### config.mk
export PLATFORM = ihp-sg13g2
export DESIGN_NAME = alu_issue_stage
export DESIGN_NICKNAME = d
export VERILOG_FILES = /design/src/rtl/alu_pkg.sv /design/src/rtl/alu_cmd_fifo.sv /design/src/rtl/alu_issue_stage.sv
export SDC_FILE = /design/constraint.sdc
export NUM_CORES = 1
export LEC_CHECK = 0
export BUFFER_PORTS_ARGS = -buffer_cell sg13g2_buf_2
export CAP_MARGIN = 20
export CORE_MARGIN = 20
export CORE_UTILIZATION = 30
export CTS_CLUSTER_DIAMETER = 150
export CTS_CLUSTER_SIZE = 5
export DETAILED_ROUTE_END_ITERATION = 12
export PLACE_DENSITY_LB_ADDON = 0.15
export SLEW_MARGIN = 40
export SYNTH_ARGS = -nofsm -noshare
export SYNTH_HDL_FRONTEND = slang
export SYNTH_SLANG_ARGS = --single-unit
### constraint.sdc
create_clock -name clk -period 1.3 [get_ports clk]
set_input_delay 0 -clock clk [delete_from_list [all_inputs] [get_ports clk]]
set_output_delay 0 -clock clk [all_outputs]
set_load 0.005 [all_outputs]
### src/rtl/alu_pkg.sv
// ============================================================================
// Module      : alu_pkg
// Description : Shared opcodes, issue-stage FSM states and command record.
// Revision    : 1.0 - initial release
// ============================================================================
`default_nettype none

package alu_pkg;

    localparam logic [1:0] OP_ADD = 2'b00;
    localparam logic [1:0] OP_SUB = 2'b01;
    localparam logic [1:0] OP_MUL = 2'b10;
    localparam logic [1:0] OP_DIV = 2'b11;

    typedef enum logic [1:0] {
        IDLE  = 2'd0,
        ISSUE = 2'd1,
        RESP  = 2'd2
    } state_e;

    typedef struct packed {
        logic [1:0] op;
        logic [7:0] a;
        logic [7:0] b;
    } cmd_t;

endpackage

`default_nettype wire

### src/rtl/alu_cmd_fifo.sv
// ============================================================================
// Module      : alu_cmd_fifo
// Description : Synchronous command FIFO, power-of-two depth, wrapping pointers.
// Revision    : 1.0 - initial release
// ============================================================================
`default_nettype none

module alu_cmd_fifo
    import alu_pkg::*;
#(
    parameter int DEPTH = 4
) (
    input  logic                     clk,
    input  logic                     rst,
    input  logic                     push,
    input  cmd_t                     din,
    input  logic                     pop,
    output cmd_t                     dout,
    output logic                     full,
    output logic                     empty,
    output logic [$clog2(DEPTH):0]   count
);

    localparam int AW = $clog2(DEPTH);
    localparam logic [AW:0] c_full_count = (AW+1)'(DEPTH);

    cmd_t          r_mem [DEPTH];
    logic [AW-1:0] r_wr_ptr;
    logic [AW-1:0] r_rd_ptr;
    logic [AW:0]   r_count;
    logic          w_push_ok;
    logic          w_pop_ok;

    assign full      = (r_count == c_full_count);
    assign empty     = (r_count == '0);
    assign count     = r_count;
    assign dout      = r_mem[r_rd_ptr];
    assign w_push_ok = push & ~full;
    assign w_pop_ok  = pop & ~empty;

    always_ff @(posedge clk) begin
        if (w_push_ok) begin
            r_mem[r_wr_ptr] <= din;
        end
    end

    // Pointers are AW bits wide, so natural overflow gives the modulo-DEPTH wrap.
    always_ff @(posedge clk) begin
        if (rst) begin
            r_wr_ptr <= '0;
            r_rd_ptr <= '0;
            r_count  <= '0;
        end else begin
            if (w_push_ok) r_wr_ptr <= r_wr_ptr + AW'(1);
            if (w_pop_ok)  r_rd_ptr <= r_rd_ptr + AW'(1);
            case ({w_push_ok, w_pop_ok})
                2'b10:   r_count <= r_count + (AW+1)'(1);
                2'b01:   r_count <= r_count - (AW+1)'(1);
                default: r_count <= r_count;
            endcase
        end
    end

endmodule

`default_nettype wire

### src/rtl/alu_issue_stage.sv
// ============================================================================
// Module      : alu_issue_stage
// Description : Queues ALU commands, issues them to an external datapath and
//               returns registered responses. Optional macro
//               ALU_DIV_ZERO_TRAP_EN forces div-by-zero results to 0 with rsp_dz.
// Revision    : 1.0 - initial release
// ============================================================================
`default_nettype none

module alu_issue_stage
    import alu_pkg::*;
#(
    parameter int DEPTH = 4
) (
    input  logic                     clk,
    input  logic                     rst,
    input  logic                     cmd_valid,
    output logic                     cmd_ready,
    input  logic [1:0]               cmd_op,
    input  logic [7:0]               cmd_a,
    input  logic [7:0]               cmd_b,
    output logic [7:0]               au_a,
    output logic [7:0]               au_b,
    output logic [1:0]               au_op,
    input  logic [15:0]              au_result,
    output logic                     rsp_valid,
    input  logic                     rsp_ready,
    output logic [15:0]              rsp_result,
    output logic [1:0]               rsp_op,
    output logic                     rsp_zero,
    output logic                     rsp_dz,
    output logic [$clog2(DEPTH):0]   fifo_count
);

    state_e      r_state;
    state_e      w_state_nxt;
    cmd_t        w_cmd_in;
    cmd_t        w_head;
    logic        w_push;
    logic        w_pop;
    logic        w_full;
    logic        w_empty;
    logic        w_dz;
    logic [15:0] w_result;

    logic [7:0]  r_au_a;
    logic [7:0]  r_au_b;
    logic [1:0]  r_au_op;
    logic        r_rsp_valid;
    logic [15:0] r_rsp_result;
    logic [1:0]  r_rsp_op;
    logic        r_rsp_zero;
    logic        r_rsp_dz;

    assign cmd_ready = ~w_full;
    assign w_push    = cmd_valid & ~w_full;
    assign w_cmd_in  = '{op: cmd_op, a: cmd_a, b: cmd_b};

    alu_cmd_fifo #(
        .DEPTH (DEPTH)
    ) u_fifo (
        .clk   (clk),
        .rst   (rst),
        .push  (w_push),
        .din   (w_cmd_in),
        .pop   (w_pop),
        .dout  (w_head),
        .full  (w_full),
        .empty (w_empty),
        .count (fifo_count)
    );

    always_ff @(posedge clk) begin
        if (rst) r_state <= IDLE;
        else     r_state <= w_state_nxt;
    end

    always_comb begin
        w_state_nxt = r_state;
        w_pop       = 1'b0;
        case (r_state)
            IDLE: begin
                if (!w_empty) begin
                    w_pop       = 1'b1;
                    w_state_nxt = ISSUE;
                end
            end
            ISSUE: w_state_nxt = RESP;
            RESP: begin
                if (rsp_ready) begin
                    // Back-to-back: next head goes straight to ISSUE on the handshake edge.
                    w_pop       = ~w_empty;
                    w_state_nxt = w_empty ? IDLE : ISSUE;
                end
            end
            default: w_state_nxt = IDLE;
        endcase
    end

`ifdef ALU_DIV_ZERO_TRAP_EN
    assign w_dz     = (r_au_op == OP_DIV) && (r_au_b == 8'h00);
    assign w_result = w_dz ? 16'h0000 : au_result;
`else
    assign w_dz     = 1'b0;
    assign w_result = au_result;
`endif

    always_ff @(posedge clk) begin
        if (rst) begin
            r_au_a       <= '0;
            r_au_b       <= '0;
            r_au_op      <= '0;
            r_rsp_valid  <= 1'b0;
            r_rsp_result <= '0;
            r_rsp_op     <= '0;
            r_rsp_zero   <= 1'b0;
            r_rsp_dz     <= 1'b0;
        end else begin
            if (w_pop) begin
                r_au_a  <= w_head.a;
                r_au_b  <= w_head.b;
                r_au_op <= w_head.op;
            end
            if (r_state == ISSUE) begin
                r_rsp_valid  <= 1'b1;
                r_rsp_result <= w_result;
                r_rsp_op     <= r_au_op;
                r_rsp_zero   <= (w_result == 16'h0000);
                r_rsp_dz     <= w_dz;
            end else if (r_state == RESP && rsp_ready) begin
                r_rsp_valid  <= 1'b0;
            end
        end
    end

    assign au_a       = r_au_a;
    assign au_b       = r_au_b;
    assign au_op      = r_au_op;
    assign rsp_valid  = r_rsp_valid;
    assign rsp_result = r_rsp_result;
    assign rsp_op     = r_rsp_op;
    assign rsp_zero   = r_rsp_zero;
    assign rsp_dz     = r_rsp_dz;

endmodule

`default_nettype wire

==> flow_metrics.tcl, run 1 <==
set metrics [dict create \
    end_kind "register" \
    hold_violations 0 \
    ys_ff_latch 119 \
    die_width_um 222 \
    finalCritPeriodShare_pct 87.2 \
    synth-seq-area-share_pct 58.7 \
    routedWlPerCell_um 25.9 \
    dieHeight_um 222 \
    cts.htree.levels 5 \
    vias_per_cell 5.23 \
    drt_wl_total_um 18500 \
    grt_max_degree 17 \
    syn_to_final_growth_pct 35.7 \
    setup_violations 0 \
    rsz0062_at_grt "false" \
    worst-r2r-cell-count 4 \
    synthMuxAreaShare_pct 20.6 \
    clk_latency_ns 0.37 \
    grt_use_total_pct 5.12 \
    period_minus_slack_ns 1.13 \
    nNetsFinal 746 \
    boundaryPins 81 \
    overflow 0 \
    drive_gt1_share_pct 23.8 \
    clock_skew_ns 0.0105 \
    worst_pin_slew_ns 0.252 \
    drc 0 \
    yosys_warnings 1 \
    start_util_pct 30.8 \
    p_leak_nw 1280 \
    cellPowerDensity_nw_per_um2 924 \
    synth_top_area_share_pct 58.7 \
    multi_input_area_um2 3520 \
    grt_pass1_wl_um 28300 \
    core-area_um2 32200 \
    taps 0 \
    drv_slew 0 \
    seqCellArea_um2 5830 \
    synth_xor_area_share_pct 0.293 \
    synthSimpleGateAreaFrac_pct 9.45 \
    synth_top_area_cell "dfrbpq_1" \
    cts_buffers 49 \
    cp.required_ns 1.55 \
    drv_fanout 1 \
    cts_buffer_depth 3 \
    fillCellCount 1928 \
    cap_violations 0 \
    setup-tns-final_ns 0 \
    dp_hpwl_um 13600 \
    cts_tree "done" \
    synthCells 416 \
    cts_sinks 119 \
    synth_comb_area_leader "multiplexers" \
    die_area_um2 49200 \
    syn_area_um2 9920 \
    hp-class "primary input to register" \
    firstDrtPassIters 4 \
    vias 3742 \
    grt_pass1_vias 4125 \
    arrival_ns 1.38 \
    antenna_found_initial 0 \
    cts_setup_buffers 0 \
    synth.distinct_cells 35 \
    status "finished with violations" \
    finalNonFillerCells 715 \
    max_freq_mhz 882 \
    antenna_cells 0 \
    holdPathStages 3 \
    path_max_fanout 8 \
    startpoint_type "register" \
    crit_type "register to register" \
    clockRootBuffer "buf_8" \
    ys_top_cells_by_area "dfrbpq_1 (59%), mux2_1 (9.5%), mux4_1 (6.9%)" \
    cts.clk_slew.worst_paths_ns 0.02 \
    synth_ff_type "dfrbpq_1" \
    syn_area_per_cell_um2 23.9 \
    place_inst 620 \
    slew_headroom_pct 90.0 \
    first_iter_violations 126 \
    peakVddDrop_v 0.0186 \
    rows 47 \
    drtAntennaViolNets 0 \
    violations "max-fanout violations" \
    synth_compound_area_share_pct 5.03 \
    place.gp.congestion 0.478 \
    port_buffers 79 \
]
==> cells by family after synthesis <==
family | Yosys count
and+or+nand+nor | 112
DFF | 119
AOI/OAI and AO/OA | 53
xor gates and xnor gates | 2
buffers and inverters | 37
muxes | 91
other | 2
==> cell type report <==
class	count	area share (%)
Clock buffer	49	11.2
Clock inverter	9	0.364
Inverter	5	0.243
Multi-Input combinational cell	258	26.1
Sequential cell	119	43.3
Tie cell	120	6.47
Timing Repair Buffer	155	12.3
==> cell usage in the layout (no fill, tap or decap), types with 13 or more instances in the layout <==
| cell | instances |
|---|---|
| buf_2 | 89 |
| buf_8 | 34 |
| mux2_2 | 21 |
| buf_16 | 16 |
| buf_1 | 25 |
| dlygate4sd3_1 | 37 |
| mux4_1 | 18 |
| tiehi | 119 |
| a21oi_1 | 44 |
| mux2_1 | 52 |
| inv_1 | 13 |
| nand2_1 | 75 |
| dfrbpq_1 | 119 |
==> final timing paths <==
path,startpoint,end,slack [ns]
setup / recovery,u_fifo.count[2],u_fifo.r_mem[3][15],0.17
hold / removal,rst,rsp_result[8],0.17
setup reg to reg,u_fifo.count[2],u_fifo.r_mem[3][15],0.17
hold reg to reg,au_a[1],au_a[1],0.29
==> worst max-delay path: stages (launching register included) <==
cell and delay [ns]:
dfrbpq_1 0.23, a21oi_2 0.16, and3_1 0.22, buf_2 0.20
mux2_1 0.20
==> registers in the layout, summed over array words and instances, names as in the netlist <==
name,count
rsp_valid,1
rsp_op,2
rsp_result,16
au_op,2
u_fifo.r_wr_ptr,2
u_fifo.r_rd_ptr,2
u_fifo.count,3
au_b,8
r_state,2
au_a,8
rsp_zero,1
u_fifo.r_mem,72
==> power breakdown <==
group | switching (mW) | internal [mW]
logic | 0.400 | 0.748
clock network | 1.43 | 3.66
registers | 0.259 | 5.93
==> Yosys cell counts, drive strengths merged (4+ instances only) <==
library cell  number
o21ai              5
buf               32
a21oi             45
nand2             75
inv                5
mux4              18
nand3b             4
nor3               6
nor2               5
dfrbpq           119
mux2              73
==> per-layer routing <==
metal	vias up	routed length (um)	GRT usage, %	share of wire, %
Metal4	0	108	0	0.58
Metal1	2043	-	-	-
Metal3	24	8470	8.48	46
Metal5	-	0	0	0
Metal2	1675	9910	12.4	54
==> through the flow <==
step                      utilization (%)  hold WS [ns]  cell area, um2  total power, mW  setup slack [ns]
after floorplan                         -         0.106           10800             7.00             0.246
after global placement               35.1         0.176           11300             7.30             0.153
after detailed placement             35.1         0.183           11300             7.32             0.130
after CTS                            41.8         0.156           13500             12.5             0.114
after global routing                 41.8         0.175           13500             12.9            0.0554
final                                41.8         0.172           13500             12.4             0.166
==> repair_timing <==
item / in CTS / in global routing
resized for setup: 0 / 1
hold endpoints to repair: 92 / 0
endpoints found under the setup margin: 0 / 1
hold buffers: 37 / 0
Power figures use the tool's default switching activity.
==> run 2, diff against run 1 <==
- BUFFER_PORTS_ARGS: -buffer_cell sg13g2_buf_2 -> default
- DONT_BUFFER_PORTS: default -> 1
==> run 2 against run 1 <==
The flow still finishes with violations (max-fanout violations). Cell count fell by 10%. Setup slack improved by 0.023 ns. Combinational power fell by 7%. Wire length fell by 0.78%. Highest routed layer unchanged.
==> flow_metrics.tcl, run 2 (synthesis results as in run 1) <==
set metrics [dict create \
    core-area_um2 32200 \
    place.gp.congestion 0.475 \
    end_kind "register" \
    crit_type "register to register" \
    grt_use_total_pct 4.97 \
    setup_violations 0 \
    cellPowerDensity_nw_per_um2 961 \
    holdPathStages 3 \
    multi_input_area_um2 3510 \
    cts.clk_slew.worst_paths_ns 0.02 \
    fillCellCount 1937 \
    clk_latency_ns 0.37 \
    drive_gt1_share_pct 14.2 \
    nNetsFinal 674 \
    path_max_fanout 6 \
    first_iter_violations 101 \
    arrival_ns 1.34 \
    finalNonFillerCells 643 \
    slew_headroom_pct 86.9 \
    largest_reg_flops 72 \
    taps 0 \
    period_minus_slack_ns 1.11 \
    seqCellArea_um2 5830 \
    regMostFlops "u_fifo.r_mem" \
    die_width_um 222 \
    cts_setup_buffers 0 \
    hold_violations 0 \
    p_leak_nw 1300 \
    rows 47 \
    worst-r2r-cell-count 5 \
    overflow 0 \
    die_area_um2 49200 \
    wl_metal2_um 9880 \
    place_inst 539 \
    metal4_length_um 48 \
    grt_max_degree 49 \
    drtAntennaViolNets 0 \
    status "finished with violations" \
    antenna_found_initial 0 \
    setup-tns-final_ns 0 \
    syn_to_final_growth_pct 29.6 \
    peakVddDrop_v 0.0105 \
    cap_violations 0 \
    route.metal3.wl_um 8430 \
    clockRootBuffer "buf_8" \
    cp.required_ns 1.53 \
    grt_pass1_wl_um 27000 \
    drc 0 \
    vias 3466 \
    dp_hpwl_um 13000 \
    drv_fanout 1 \
    violations "max-fanout violations" \
    vias_per_cell 5.39 \
    finalCritPeriodShare_pct 85.4 \
    startpoint_type "register" \
    hp-class "primary input to register" \
    rsz0062_at_grt "false" \
    start_util_pct 30.8 \
    max_freq_mhz 901 \
    cts_tree "done" \
    routedWlPerCell_um 28.5 \
    cts.htree.levels 5 \
    firstDrtPassIters 4 \
    grt_pass1_vias 3782 \
    mostFrequentLayoutCells "dfrbpq_1 (119), tiehi (119), nand2_1 (75)" \
    antenna_cells 0 \
    drt_wl_total_um 18300 \
    worst_pin_slew_ns 0.329 \
    port_buffers 0 \
    dieHeight_um 222 \
    cts_buffer_depth 3 \
    drv_slew 0 \
    boundaryPins 81 \
    cts_buffers 49 \
    clock_skew_ns 0.00625 \
    cts_sinks 119 \
]
run 2: cell count changes in the layout (fill, tap and decap cells not counted), sizes merged:
cell         delta
buf            -73
dlygate4sd3     +1
run 2: where the power goes:
| part | switching [mW] | internal, mW | total, mW |
|---|---|---|---|
| clock | 1.42 | 3.66 | 5.08 |
| combinational | 0.368 | 0.699 | 1.07 |
| sequential | 0.269 | 5.93 | 6.20 |
run 2: final timing paths:
kind                      start  slack (ns)             to
hold reg to reg   rsp_result[5]        0.31  rsp_result[5]
setup reg to reg     r_state[1]        0.19        au_b[6]
hold / removal     au_result[1]        0.14  rsp_result[1]
setup / recovery     r_state[1]        0.19        au_b[6]
run 2: layer usage:
layer,up-vias,GRT usage [%],share of wire [%]
Metal2,1540,12.0,54
Metal3,18,8.28,46
Metal4,0,0,0.26
Metal5,-,0,0
Metal1,1908,-,-
run 2: layout make-up:
class                   count  share of cell area [%]
tie cells                 120                    6.77
inverters                   5                   0.254
clock buffers              49                    11.7
flip-flops and latches    119                    45.3
clock inverters             9                   0.381
multi-input cells         258                    27.3
repair buffers             83                    8.23
run 2: what timing repair did:
item / in CTS / in global routing
hold buffers: 38 / 0
resized for setup: 0 / 0
endpoints found under the hold margin: 119 / 0
run 2: worst max-delay path, stage by stage (launching register included):
cell and delay (ns):
dfrbpq_1 0.21, nor2b_1 0.12, nor3_2 0.29, buf_1 0.20, nand2_1 0.07, a21oi_1 0.09
run 2: through the flow:
step / setup WS, ns / area (um2) / hold WS (ns) / utilization [%] / power, mW
CTS: 0.116 / 12800 / 0.112 / 39.7 / 12.5
floorplan: 0.246 / 10800 / 0.106 / - / 7.00
finish: 0.190 / 12900 / 0.138 / 39.9 / 12.4
detailed placement: 0.165 / 10600 / 0.0802 / 33.0 / 7.21
global route: 0.0250 / 12900 / 0.113 / 39.9 / 12.8
global placement: 0.179 / 10600 / 0.0779 / 33.0 / 7.20
==> run 3, diff against run 2 <==
- CORE_UTILIZATION: 30 -> 59
==> run 3 against run 2 <==
The flow still finishes with violations (max-fanout violations). Count of clock-buffer cells in the layout stayed put. Die area is 42% lower. Non-clock buffer count is 6 lower. Hold slack worse by 0.053 ns. Register-to-register slack worse by 0.03 ns. Largest cell class unchanged. Highest routed layer is now Metal5.
==> flow_metrics.tcl, run 3 (synthesis results as in run 1) <==
set metrics [dict create \
    boundaryPins 81 \
    utilization_pct 75.4 \
    port_buffers 0 \
    vias 3613 \
    worst_pin_slew_ns 0.290 \
    antenna_found_initial 0 \
    largest_reg_flops 72 \
    cts.htree.levels 5 \
    mostFrequentLayoutCells "dfrbpq_1 (119), tiehi (119), nand2_1 (75)" \
    firstDrtPassIters 4 \
    grt_util_metal3_pct 11.9 \
    cts_setup_buffers 0 \
    die_area_um2 28800 \
    drive_gt1_share_pct 13.8 \
    place.gp.congestion 0.532 \
    grt_use_total_pct 8.00 \
    syn_to_final_growth_pct 22.3 \
    antenna_cells 0 \
    max_freq_mhz 875 \
    startpoint_type "register" \
    path_max_fanout 8 \
    clk_latency_ns 0.43 \
    p_leak_nw 338 \
    place_inst 534 \
    violations "max-fanout violations" \
    rsz0062_at_grt "false" \
    cts_resized 0 \
    drv_slew 0 \
    die_width_um 170 \
    dpl-instance-area_um2 10600 \
    slew_headroom_pct 88.4 \
    clockRootBuffer "buf_4" \
    grt_busiest_layer "Metal2" \
    critical_path.cell_chain "nor2_2, a21oi_2, and3_1, buf_2, mux2_1" \
    grt_max_degree 49 \
    overflow 0 \
    setup-tns-final_ns 0 \
    nNetsFinal 668 \
    finalCritPeriodShare_pct 88.0 \
    cpPeakStageDelay_ns 0.23 \
    end_kind "register" \
    grt_pass1_wl_um 25900 \
    cap_violations 0 \
    crit_type "register to register" \
    rows 33 \
    start_util_pct 61.6 \
    cts.clk_slew.worst_paths_ns 0.04 \
    cellPowerDensity_nw_per_um2 841 \
    vias_per_cell 5.67 \
    taps 0 \
    regMostFlops "u_fifo.r_mem" \
    dp_hpwl_um 12000 \
    metal4_usage_pct 0 \
    dieHeight_um 170 \
    cp.required_ns 1.60 \
    grt_pass1_vias 3712 \
    cts_tree "done" \
    cts_buffer_depth 3 \
    clock_skew_ns 0.0106 \
    critPathSlowestCell "and3_1" \
    first_iter_violations 163 \
    drc 0 \
    peakVddDrop_v 0.00919 \
    setup_violations 0 \
    p_total_mw 10.2 \
    finalNonFillerCells 637 \
    routedWlPerCell_um 26.8 \
    hp-class "primary input to register" \
    arrival_ns 1.44 \
    drt_wl_total_um 17100 \
    drv_fanout 1 \
    drtAntennaViolNets 0 \
    hold_violations 0 \
    core-area_um2 16100 \
    status "finished with violations" \
    cts_sinks 119 \
    period_minus_slack_ns 1.14 \
    stdcell_area_um2 12100 \
    cts_buffers 49 \
    grt_util_metal2_pct 21.3 \
]
-- run 3: changes by cell type in the layout (fill, tap and decap cells not counted), sizes merged --
| cell | change |
|---|---|
| dlygate4sd3 | -1 |
| buf | -5 |
-- run 3: repair_timing --
item	CTS	global route
hold buffers	37	0
setup endpoints to repair	0	0
hold endpoints to repair	119	0
-- run 3: worst paths after layout --
kind | startpoint | to | slack [ns] | depth (start not counted)
worst max-delay path | u_fifo.count[0] | u_fifo.r_mem[3][11] | 0.16 | 5
worst min-delay path | au_result[15] | rsp_result[15] | 0.09 | 3
worst max register to register | u_fifo.count[0] | u_fifo.r_mem[3][11] | 0.16 | 5
worst min register to register | au_a[4] | au_a[4] | 0.31 | 2
-- run 3: power breakdown --
part | internal (mW) | switching [mW]
Clock | 1.84 | 1.09
Sequential | 5.92 | 0.291
Combinational | 0.696 | 0.363
-- run 3: layout make-up --
class / instances / area [um2]
clock buffers: 49 / 856
clock inverters: 9 / 49.0
fillers: 629 / 3970
inverters: 5 / 32.7
multi-input cells: 258 / 3510
flip-flops and latches: 119 / 5830
tie cells: 120 / 871
repair buffers: 77 / 985
-- run 3: through the flow --
| stage | hold slack (ns) | setup WS, ns |
|---|---|---|
| finish | 0.0852 | 0.157 |
| detailed placement | 0.0717 | 0.152 |
| floorplan | 0.106 | 0.246 |
| global route | 0.0579 | 0.0683 |
| CTS | 0.0634 | 0.132 |
| global placement | 0.0719 | 0.168 |
-- run 3: per-layer routing --
layer   wire length, um  up-vias
Metal3             7280       69
Metal4              324        2
Metal1                -     1886
Metal5               15        -
Metal2             9460     1656
-- run 3: worst max-delay path: cells and delay by family (launching register included) --
kind	cells	cell delay, ns
AND/OR/NAND/NOR	2	0.28
flip-flops	1	0.20
AO/OA/AOI/OAI	1	0.15
multiplexers	1	0.19
buffers and inverters	1	0.20
